`src/rtl/usb_byte_receiver.sv`:
```
// usb_byte_receiver: full-speed USB receive path (line sync, bit timing, NRZI decode, unstuffing, SYNC/EOP detect, byte assembly)
// Optional CRC16 check on the data payload is built when RX_CRC16_EN is defined; otherwise crc_ok is tied low.
module usb_byte_receiver #(
  parameter int CLKS_PER_BIT = 8,
  parameter int IDLE_BITS    = 8
) (
  input  logic       clk,
  input  logic       n_rst,
  input  logic       d_plus,
  input  logic       d_minus,
  input  logic       rx_en,
  output logic [7:0] rx_byte,
  output logic       byte_valid,
  output logic       sync_found,
  output logic       eop,
  output logic       rx_active,
  output logic       stuff_err,
  output logic       align_err,
  output logic [7:0] byte_count,
  output logic       crc_ok
);
  localparam int PW = $clog2(CLKS_PER_BIT);
  localparam int IW = $clog2(IDLE_BITS + 1);
  localparam logic [PW-1:0] SAMPLE_PH = PW'(CLKS_PER_BIT / 2 - 1);
  localparam logic [PW-1:0] LAST_PH   = PW'(CLKS_PER_BIT - 1);
  localparam logic [1:0] J = 2'b10, K = 2'b01, SE0 = 2'b00;
  typedef enum logic [2:0] {IDLE, SYNC, RECEIVE, EOP_WAIT, ERROR} state_t;
  state_t state, state_n;
  logic [1:0] meta, line, prev_line;
  logic dp_last;
  logic [PW-1:0] phase;
  logic [7:0] sr, sr_n, shifted, rx_byte_n, byte_count_n;
  logic [2:0] bit_cnt, bit_cnt_n, ones, ones_n;
  logic [IW-1:0] j_cnt, j_cnt_n;
  logic se0_seen, se0_seen_n;
  logic byte_valid_n, sync_found_n, eop_n, stuff_err_n, align_err_n, crc_ok_n;
  logic sample, is_se0, is_j, is_k, dbit, data_strobe;
  assign sample    = phase == SAMPLE_PH;
  assign is_se0    = line == SE0;
  assign is_j      = line == J;
  assign is_k      = line == K;
  assign dbit      = line == prev_line;
  assign shifted   = {dbit, sr[7:1]};
  assign rx_active = state == RECEIVE || state == EOP_WAIT;
  // Line front end: the phase counter re-centres on every D+ edge so mid-bit sampling tracks the sender.
  always_ff @(posedge clk or negedge n_rst)
    if (!n_rst) begin
      meta      <= J;
      line      <= J;
      dp_last   <= 1'b1;
      phase     <= '0;
      prev_line <= J;
    end else begin
      meta      <= {d_plus, d_minus};
      line      <= meta;
      dp_last   <= line[1];
      phase     <= (line[1] != dp_last || phase == LAST_PH) ? '0 : phase + PW'(1);
      prev_line <= sample ? line : prev_line;
    end
  always_comb begin
    state_n      = state;
    sr_n         = sr;
    bit_cnt_n    = bit_cnt;
    ones_n       = ones;
    j_cnt_n      = state == ERROR ? j_cnt : '0;
    se0_seen_n   = state == ERROR && se0_seen;
    rx_byte_n    = rx_byte;
    byte_count_n = byte_count;
    byte_valid_n = 1'b0;
    sync_found_n = 1'b0;
    eop_n        = 1'b0;
    stuff_err_n  = 1'b0;
    align_err_n  = 1'b0;
    data_strobe  = 1'b0;
    if (sample)
      case (state)
        IDLE:
          if (is_k) begin
            // The K that leaves IDLE is the first SYNC bit (a decoded 0).
            state_n   = SYNC;
            sr_n      = '0;
            bit_cnt_n = 3'd1;
            ones_n    = '0;
          end
        SYNC, RECEIVE:
          if (is_se0) begin
            state_n     = state == SYNC ? ERROR : EOP_WAIT;
            se0_seen_n  = state == SYNC;
            align_err_n = state == RECEIVE && bit_cnt != 3'd0;
          end else if (ones == 3'd6) begin
            ones_n = '0;
            if (dbit) begin
              stuff_err_n = 1'b1;
              state_n     = ERROR;
            end
          end else begin
            data_strobe = 1'b1;
            ones_n      = dbit ? ones + 3'd1 : '0;
            sr_n        = shifted;
            bit_cnt_n   = bit_cnt + 3'd1;
            if (bit_cnt == 3'd7) begin
              if (state == SYNC) begin
                state_n = shifted == 8'h80 ? RECEIVE : ERROR;
                if (shifted == 8'h80) begin
                  sync_found_n = 1'b1;
                  byte_count_n = '0;
                end
              end else begin
                rx_byte_n    = shifted;
                byte_valid_n = 1'b1;
                byte_count_n = byte_count + {7'd0, byte_count != 8'hFF};
              end
            end
          end
        EOP_WAIT:
          if (is_j) begin
            eop_n   = 1'b1;
            state_n = IDLE;
          end else if (is_k) begin
            state_n = ERROR;
          end
        ERROR:
          if (is_se0) begin
            se0_seen_n = 1'b1;
            j_cnt_n    = '0;
          end else if (is_k) begin
            se0_seen_n = 1'b0;
            j_cnt_n    = '0;
          end else if (is_j) begin
            if (se0_seen || j_cnt == IW'(IDLE_BITS - 1)) state_n = IDLE;
            else j_cnt_n = j_cnt + IW'(1);
          end
        default: state_n = IDLE;
      endcase
    if (!rx_en) begin
      state_n      = IDLE;
      sr_n         = '0;
      bit_cnt_n    = '0;
      ones_n       = '0;
      j_cnt_n      = '0;
      se0_seen_n   = 1'b0;
      byte_count_n = '0;
      byte_valid_n = 1'b0;
      sync_found_n = 1'b0;
      eop_n        = 1'b0;
      stuff_err_n  = 1'b0;
      align_err_n  = 1'b0;
      data_strobe  = 1'b0;
    end
  end
`ifdef RX_CRC16_EN
  logic [15:0] crc, crc_n;
  // Covers every data bit after the PID; the final value checked at EOP is the fixed residual.
  always_comb begin
    crc_n = crc;
    if (!rx_en || sync_found_n) crc_n = 16'hFFFF;
    else if (data_strobe && state == RECEIVE && byte_count != 8'd0)
      crc_n = {crc[14:0], 1'b0} ^ ({16{crc[15] ^ dbit}} & 16'h8005);
  end
  assign crc_ok_n = eop_n && crc == 16'h800D;
  always_ff @(posedge clk or negedge n_rst)
    if (!n_rst) crc <= 16'hFFFF;
    else crc <= crc_n;
`else
  assign crc_ok_n = 1'b0;
`endif
  always_ff @(posedge clk or negedge n_rst)
    if (!n_rst) begin
      state      <= IDLE;
      sr         <= '0;
      bit_cnt    <= '0;
      ones       <= '0;
      j_cnt      <= '0;
      se0_seen   <= 1'b0;
      rx_byte    <= '0;
      byte_count <= '0;
      byte_valid <= 1'b0;
      sync_found <= 1'b0;
      eop        <= 1'b0;
      stuff_err  <= 1'b0;
      align_err  <= 1'b0;
      crc_ok     <= 1'b0;
    end else begin
      state      <= state_n;
      sr         <= sr_n;
      bit_cnt    <= bit_cnt_n;
      ones       <= ones_n;
      j_cnt      <= j_cnt_n;
      se0_seen   <= se0_seen_n;
      rx_byte    <= rx_byte_n;
      byte_count <= byte_count_n;
      byte_valid <= byte_valid_n;
      sync_found <= sync_found_n;
      eop        <= eop_n;
      stuff_err  <= stuff_err_n;
      align_err  <= align_err_n;
      crc_ok     <= crc_ok_n;
    end
endmodule
```
`config.mk`:
```
export PLATFORM = ihp-sg13g2
export DESIGN_NAME = usb_byte_receiver
export DESIGN_NICKNAME = d
export VERILOG_FILES = /design/src/rtl/usb_byte_receiver.sv
export SDC_FILE = /design/constraint.sdc
export NUM_CORES = 1
export LEC_CHECK = 0
export ABC_AREA = 1
export ABC_CLOCK_PERIOD_IN_PS = 2200
export BUFFER_PORTS_ARGS = -buffer_cell sg13g2_buf_2
export CAP_MARGIN = 30
export CORE_MARGIN = 22
export CORE_UTILIZATION = 27
export DETAILED_ROUTE_END_ITERATION = 8
export GPL_TIMING_DRIVEN = 0
export PLACE_DENSITY_LB_ADDON = 0.08
export SETUP_SLACK_MARGIN = 0.1
export SYNTH_ARGS = -nofsm -noshare
export SYNTH_HDL_FRONTEND = slang
export SYNTH_SLANG_ARGS = --single-unit
export TNS_END_PERCENT = 30
```
`constraint.sdc`:
```
create_clock -name clk -period 2.2 [get_ports clk]
set_clock_uncertainty 0.2 [all_clocks]
set_input_delay 0.44 -clock clk [delete_from_list [all_inputs] [get_ports clk]]
set_output_delay 0.44 -clock clk [all_outputs]
set_load 0.01 [all_outputs]
```
==> run metrics, run 1 <==
Crit. End Element=flop; Sw Ratio=0.234; Hold Path Class=reg2reg; FF+latch count, synth=52; Synth cell types=29; Vias/cell=5.72; ys flop type=dfrbpq_1; Synth Net Count=325; Psw=514 uW; Setup WS pre-CTS=-15.7 ps; Final ANT Viol Nets=0; dpl hpwl=6.91 mm; Max clock buf depth=2; FILL cells=1219; LEAKAGE=0.778 uW; Syn Area/Cell=15.0 um^2; n_taps=0; Flop pwr share=0.657; Peak VDD IR=5.70 mV; number of global-route vias before repair=2240; final worst-path cycle share=0.886; CTS Hold Bufs=0; r2r startpoint=state[0]; Post-CTS Repair Setup Buffers=0; die height=177 um; H-tree depth=3; final hold vios=1; 1st-iter DRT viols=66; failing checks=hold timing; clock share of power=0.173; Reg-to-Reg End=byte_count[0]; Cell Pwr Density=416 nW/um^2; WHS Path Cells=0; pin count of the biggest net entering global routing=9; Fmax=513 MHz; CP startpoint kind=input port; CP max FO=8; Max Cap Viol=0; cts bufs inserted=9; Final setup viols=0; post-route setup slack=251 ps; largest cells by area after synthesis=dfrbpq_1 53%, nand2_1 12%, inv_1 4.5%, nor2_1 4.2%, o21ai_1 4.0%; top cells by instance count after synthesis=79 x nand2_1, 52 x dfrbpq_1, 40 x inv_1, 28 x nor2_1, 21 x o21ai_1; slew margin rel.=0.888; Pint=1680 uW; Clock Pin Slew Worst Setup and Hold Paths=50 ps; WL/cell=24.2 um; final worst path period need=1950 ps; Yosys top cell by area=dfrbpq_1; Buffers on Ports=26; Worst-Skew Late Latency=240 ps; DRT Wirelength=9.02 mm; Initial Util=0.272; register area share after synthesis=0.532; top-area cell type share of the netlist area=0.532; Worst Tran Pin Value=281 ps; core outline area=17600 um^2; via count=2134; Crit Path Category=in2reg; nets@finish=376; required time worst endpoint=2100 ps; Hold WS=-1.66 ps; Slew Limit Fails=0; GRT Util Overall=0.0413; post-route setup TNS=0 ps; max-fanout violation count=0; DR pass1 iterations=4; die width=177 um; Cells after Synth=320; Multi-input gate area=1900 um^2; total die area=31400 um^2; outcome=finished, violations left; number of diodes=0; R2R setup slack=360 ps; Area growth, synth to finish=10.2%; fraction of layout cells with a size suffix above 1=0.145; std cell rows=35; RePlAce Congestion=0.476; Post-Synthesis Cell Area=4790 um^2; worst path arrival time=1850 ps; first-pass GRT wire length=14.4 mm; DRC Markers=0; Yosys Warn Count=1; hold endpoint=line[1]; hold_sp=meta[1]; RSZ-0062 raised after global routing=no; CTS Root Cell=buf_4; post_cts resized=0; CTS Sinks=52; antenna violations before repair=0; Ports=28; most common cell in the synthesized netlist=nand2_1; total grt overflow=0; R2R cell count=13; CTS tree=done; area taken by flip-flops and latches=2550 um^2; Comb power frac=0.170
[metal layers]
layer	vias to the layer above	track usage	routed length (um)
Metal1	1168	-	-
Metal2	944	0.0998	4750
Metal3	22	0.0682	4160
Metal4	0	0.000877	116
Metal5	-	0	0
[cell families (layout without fill, tap and decap cells)]
logic type                after synthesis  count (layout)  synth area share
muxes                                   6               6            0.0227
and+or+nand+nor                       169             169             0.288
xor gates and xnor gates                4               4            0.0121
buffers and inverters                  50             103            0.0697
other                                   1               1           0.00152
DFF                                    52              52             0.532
AOI/OAI and AO/OA                      38              38            0.0735
[cell type report]
cell class | instances | area share
buffer | 7 | 0.0172
multi-input combinational | 217 | 0.360
timing repair buffer | 40 | 0.0639
clock inverter | 4 | 0.00413
inverter | 43 | 0.0461
sequential | 52 | 0.483
clock buffer | 9 | 0.0248
tie | 1 | 0.00138
[critical path: stages]
cell,delay [ps]
buf_2,80
inv_1,50
buf_2,90
buf_1,220
nor2_2,120
o21ai_1,70
nand3_1,270
inv_2,80
nand2_2,60
buf_4,90
buf_1,150
o21ai_1,130
[cell usage in the layout, fill, tap and decap left out, types with 6 or more instances in the layout]
cell	Yosys	routed
nand2_1	79	79
dfrbpq_1	52	52
inv_1	40	44
o21ai_1	21	21
mux2_1	6	6
nor2_1	28	28
nor3_1	16	16
a21oi_1	15	15
buf_4	3	12
buf_2	1	27
nor2_2	6	6
nand3_1	19	19
buf_1	2	16
[worst max path at each step]
stage	slack (ps)	startpoint	cells after the start	to
3_3_place_gp	340	rx_en	10	bit_cnt[1]
4_1_cts	230	rx_en	12	sr[5]
3_5_place_dp	-20	rx_en	12	sr[5]
2_1_floorplan	680	rx_en	9	bit_cnt[1]
6_report	250	rx_en	12	sr[5]
5_1_grt	110	rx_en	12	bit_cnt[2]
[power by group through the flow]
stage | combinational [uW] | clock, uW | sequential [uW]
after floorplan | 264 | 0 | 1450
after global placement | 368 | 0 | 1460
after detailed placement | 378 | 0 | 1460
after CTS | 380 | 403 | 1440
after global routing | 428 | 436 | 1450
final | 373 | 380 | 1440
[stage by stage]
stage	util	instances	hold slack, ps	instance area [um^2]	power [uW]
after global routing	0.300	373	5.14	5280	2310
after global placement	0.286	346	-15.0	5020	1830
final	0.300	373	-1.66	5280	2190
after CTS	0.300	373	0.390	5280	2220
after floorplan	-	320	-16.4	4790	1710
after detailed placement	0.291	360	-13.9	5130	1840
[sequential cells by signal (all words and copies together) (netlist names), 2 cells and up]
| name | flops |
|---|---|
| bit_cnt | 3 |
| byte_count | 8 |
| j_cnt | 4 |
| line | 2 |
| meta | 2 |
| ones | 3 |
| phase | 3 |
| prev_line | 2 |
| rx_byte | 8 |
| sr | 7 |
| state | 3 |
Note: power is estimated with default switching activity, not from simulation.
==> run 2: changes to the inputs <==
- BUFFER_PORTS_ARGS: -buffer_cell sg13g2_buf_2 -> -buffer_cell sg13g2_buf_4
==> run 2 against run 1 <==
  * Sequential share of layout area decreased by 1.3 points
  * Count of clock-buffer cells in the layout unchanged
  * Hold slack improved by 0.64 ps
  * The run still ends with hold timing unresolved
  * Final cell count unchanged
  * Combinational power increased by 3%
  * Global-route usage about the same
  * Register-to-register slack got worse by 30 ps
  * Clock power decreased by 3%
  * Sequential cell count unchanged
  * First-iteration DRC count decreased by 1.5%
  * Maximum frequency increased by 1.7%
  * Utilization increased by 0.86 points
==> run metrics, run 2 (synthesized netlist as in run 1, its figures left out) <==
grt Metal4 use=0; top flop regs=byte_count x8, rx_byte x8, sr x7; dpl hpwl=6.94 mm; cell area after layout=5430 um^2; die height=177 um; pin count of the biggest net entering global routing=9; slew margin rel.=0.887; Ports=28; Crit Path Category=in2reg; core outline area=17600 um^2; Hold Path Class=reg2reg; commonest cells after routing, fill and taps aside=79 x nand2_1, 52 x dfrbpq_1, 44 x inv_1; max-fanout violation count=0; routed wl Metal4=127 um; Metal2 Usage GRT=0.101; commonest non-fill, non-tap cell in the layout=nand2_1; Peak VDD IR=3.46 mV; via count=2120; Fmax=522 MHz; RePlAce Congestion=0.476; dpl cell area=5260 um^2; Clock Pin Slew Worst Setup and Hold Paths=50 ps; Initial Util=0.272; Max clock buf depth=2; CTS Sinks=52; Cell Pwr Density=404 nW/um^2; outcome=finished, violations left; antenna violations before repair=0; number of global-route vias before repair=2272; final worst-path cycle share=0.871; first-pass GRT wire length=14.4 mm; Metal3 WL=4.12 mm; number of diodes=0; FILL cells=1216; RSZ-0062 raised after global routing=no; Hold WS=-1.02 ps; cts bufs inserted=9; H-tree depth=3; 1st-iter DRT viols=65; nets@finish=376; post_cts resized=0; LEAKAGE=0.774 uW; DRC Markers=0; CP max FO=8; Area growth, synth to finish=13.4%; DRT Wirelength=8.91 mm; DR pass1 iterations=4; final worst path period need=1920 ps; Final ANT Viol Nets=0; GRT Util Overall=0.0411; final hold vios=1; total die area=31400 um^2; Slew Limit Fails=0; required time worst endpoint=2100 ps; Worst-Skew Late Latency=240 ps; grt peak-use layer=Metal2; die width=177 um; Max Cap Viol=0; CP startpoint kind=input port; Final setup viols=0; total grt overflow=0; Vias/cell=5.68; fraction of layout cells with a size suffix above 1=0.145; Metal3 global-route usage=0.0675; CTS Root Cell=buf_4; Crit. End Element=flop; failing checks=hold timing; Post-CTS Repair Setup Buffers=0; worst path arrival time=1820 ps; CTS tree=done; DRT Metal2 WL=4.66 mm; Worst Tran Pin Value=284 ps; CTS Hold Bufs=1; Buffers on Ports=26; post-route setup TNS=0 ps; WL/cell=23.9 um; std cell rows=35; n_taps=0
run 2: cell types whose count changed in the layout (fill, tap and decap cells not counted):
cell | previous run | this run
buf_4 | 12 | 38
dlygate4sd3_1 | 0 | 1
buf_1 | 16 | 15
buf_2 | 27 | 1
run 2: metrics by stage:
step	std cells	total power [uW]	worst slack, ps	util
2_1_floorplan	320	1710	684	-
3_3_place_gp	346	1840	353	0.294
3_5_place_dp	359	1850	-0.0712	0.299
4_1_cts	373	2220	250	0.309
5_1_grt	373	2310	127	0.309
6_report	373	2190	284	0.309
run 2: worst max-delay path, stage by stage:
cell and delay (ps):
buf_4 70, inv_1 50, buf_2 90, buf_1 200
nor2_2 110, o21ai_1 60, nand3_1 270, inv_2 80
nand2_2 70, buf_4 90, buf_1 150, o21ai_1 120
run 2: power breakdown:
group	internal, uW	total, uW	switching, uW
Clock	157	370	213
Combinational	148	383	236
Sequential	1380	1440	57.1
Total	1690	2190	505
run 2: area by class of cell:
class,count,area (um^2),share of cell area
flip-flops and latches,52,2550,0.469
plain buffers,7,90.7,0.0167
tie cells,1,7.26,0.00134
inverters,43,243,0.0448
repair buffers,40,488,0.0899
clock inverters,4,21.8,0.00401
clock buffers,9,131,0.0241
multi-input cells,217,1900,0.350
run 2: worst paths after layout:
kind / startpoint / to / slack, ps / cells after the start
max: rx_en / sr[5] / 280 / 12
min: meta[0] / line[0] / -1 / 0
max reg2reg: state[0] / byte_count[0] / 330 / 13
min reg2reg: meta[0] / line[0] / -1 / 0
max in group asynchronous: n_rst / rx_byte[0] / 900 / 4
min in group asynchronous: n_rst / sr[7] / 340 / 2
run 2: metal layers:
layer / up-vias / part of all wire
Metal1: 1172 / -
Metal2: 931 / 0.52
Metal3: 17 / 0.46
Metal4: 0 / 0.014
Metal5: - / 0
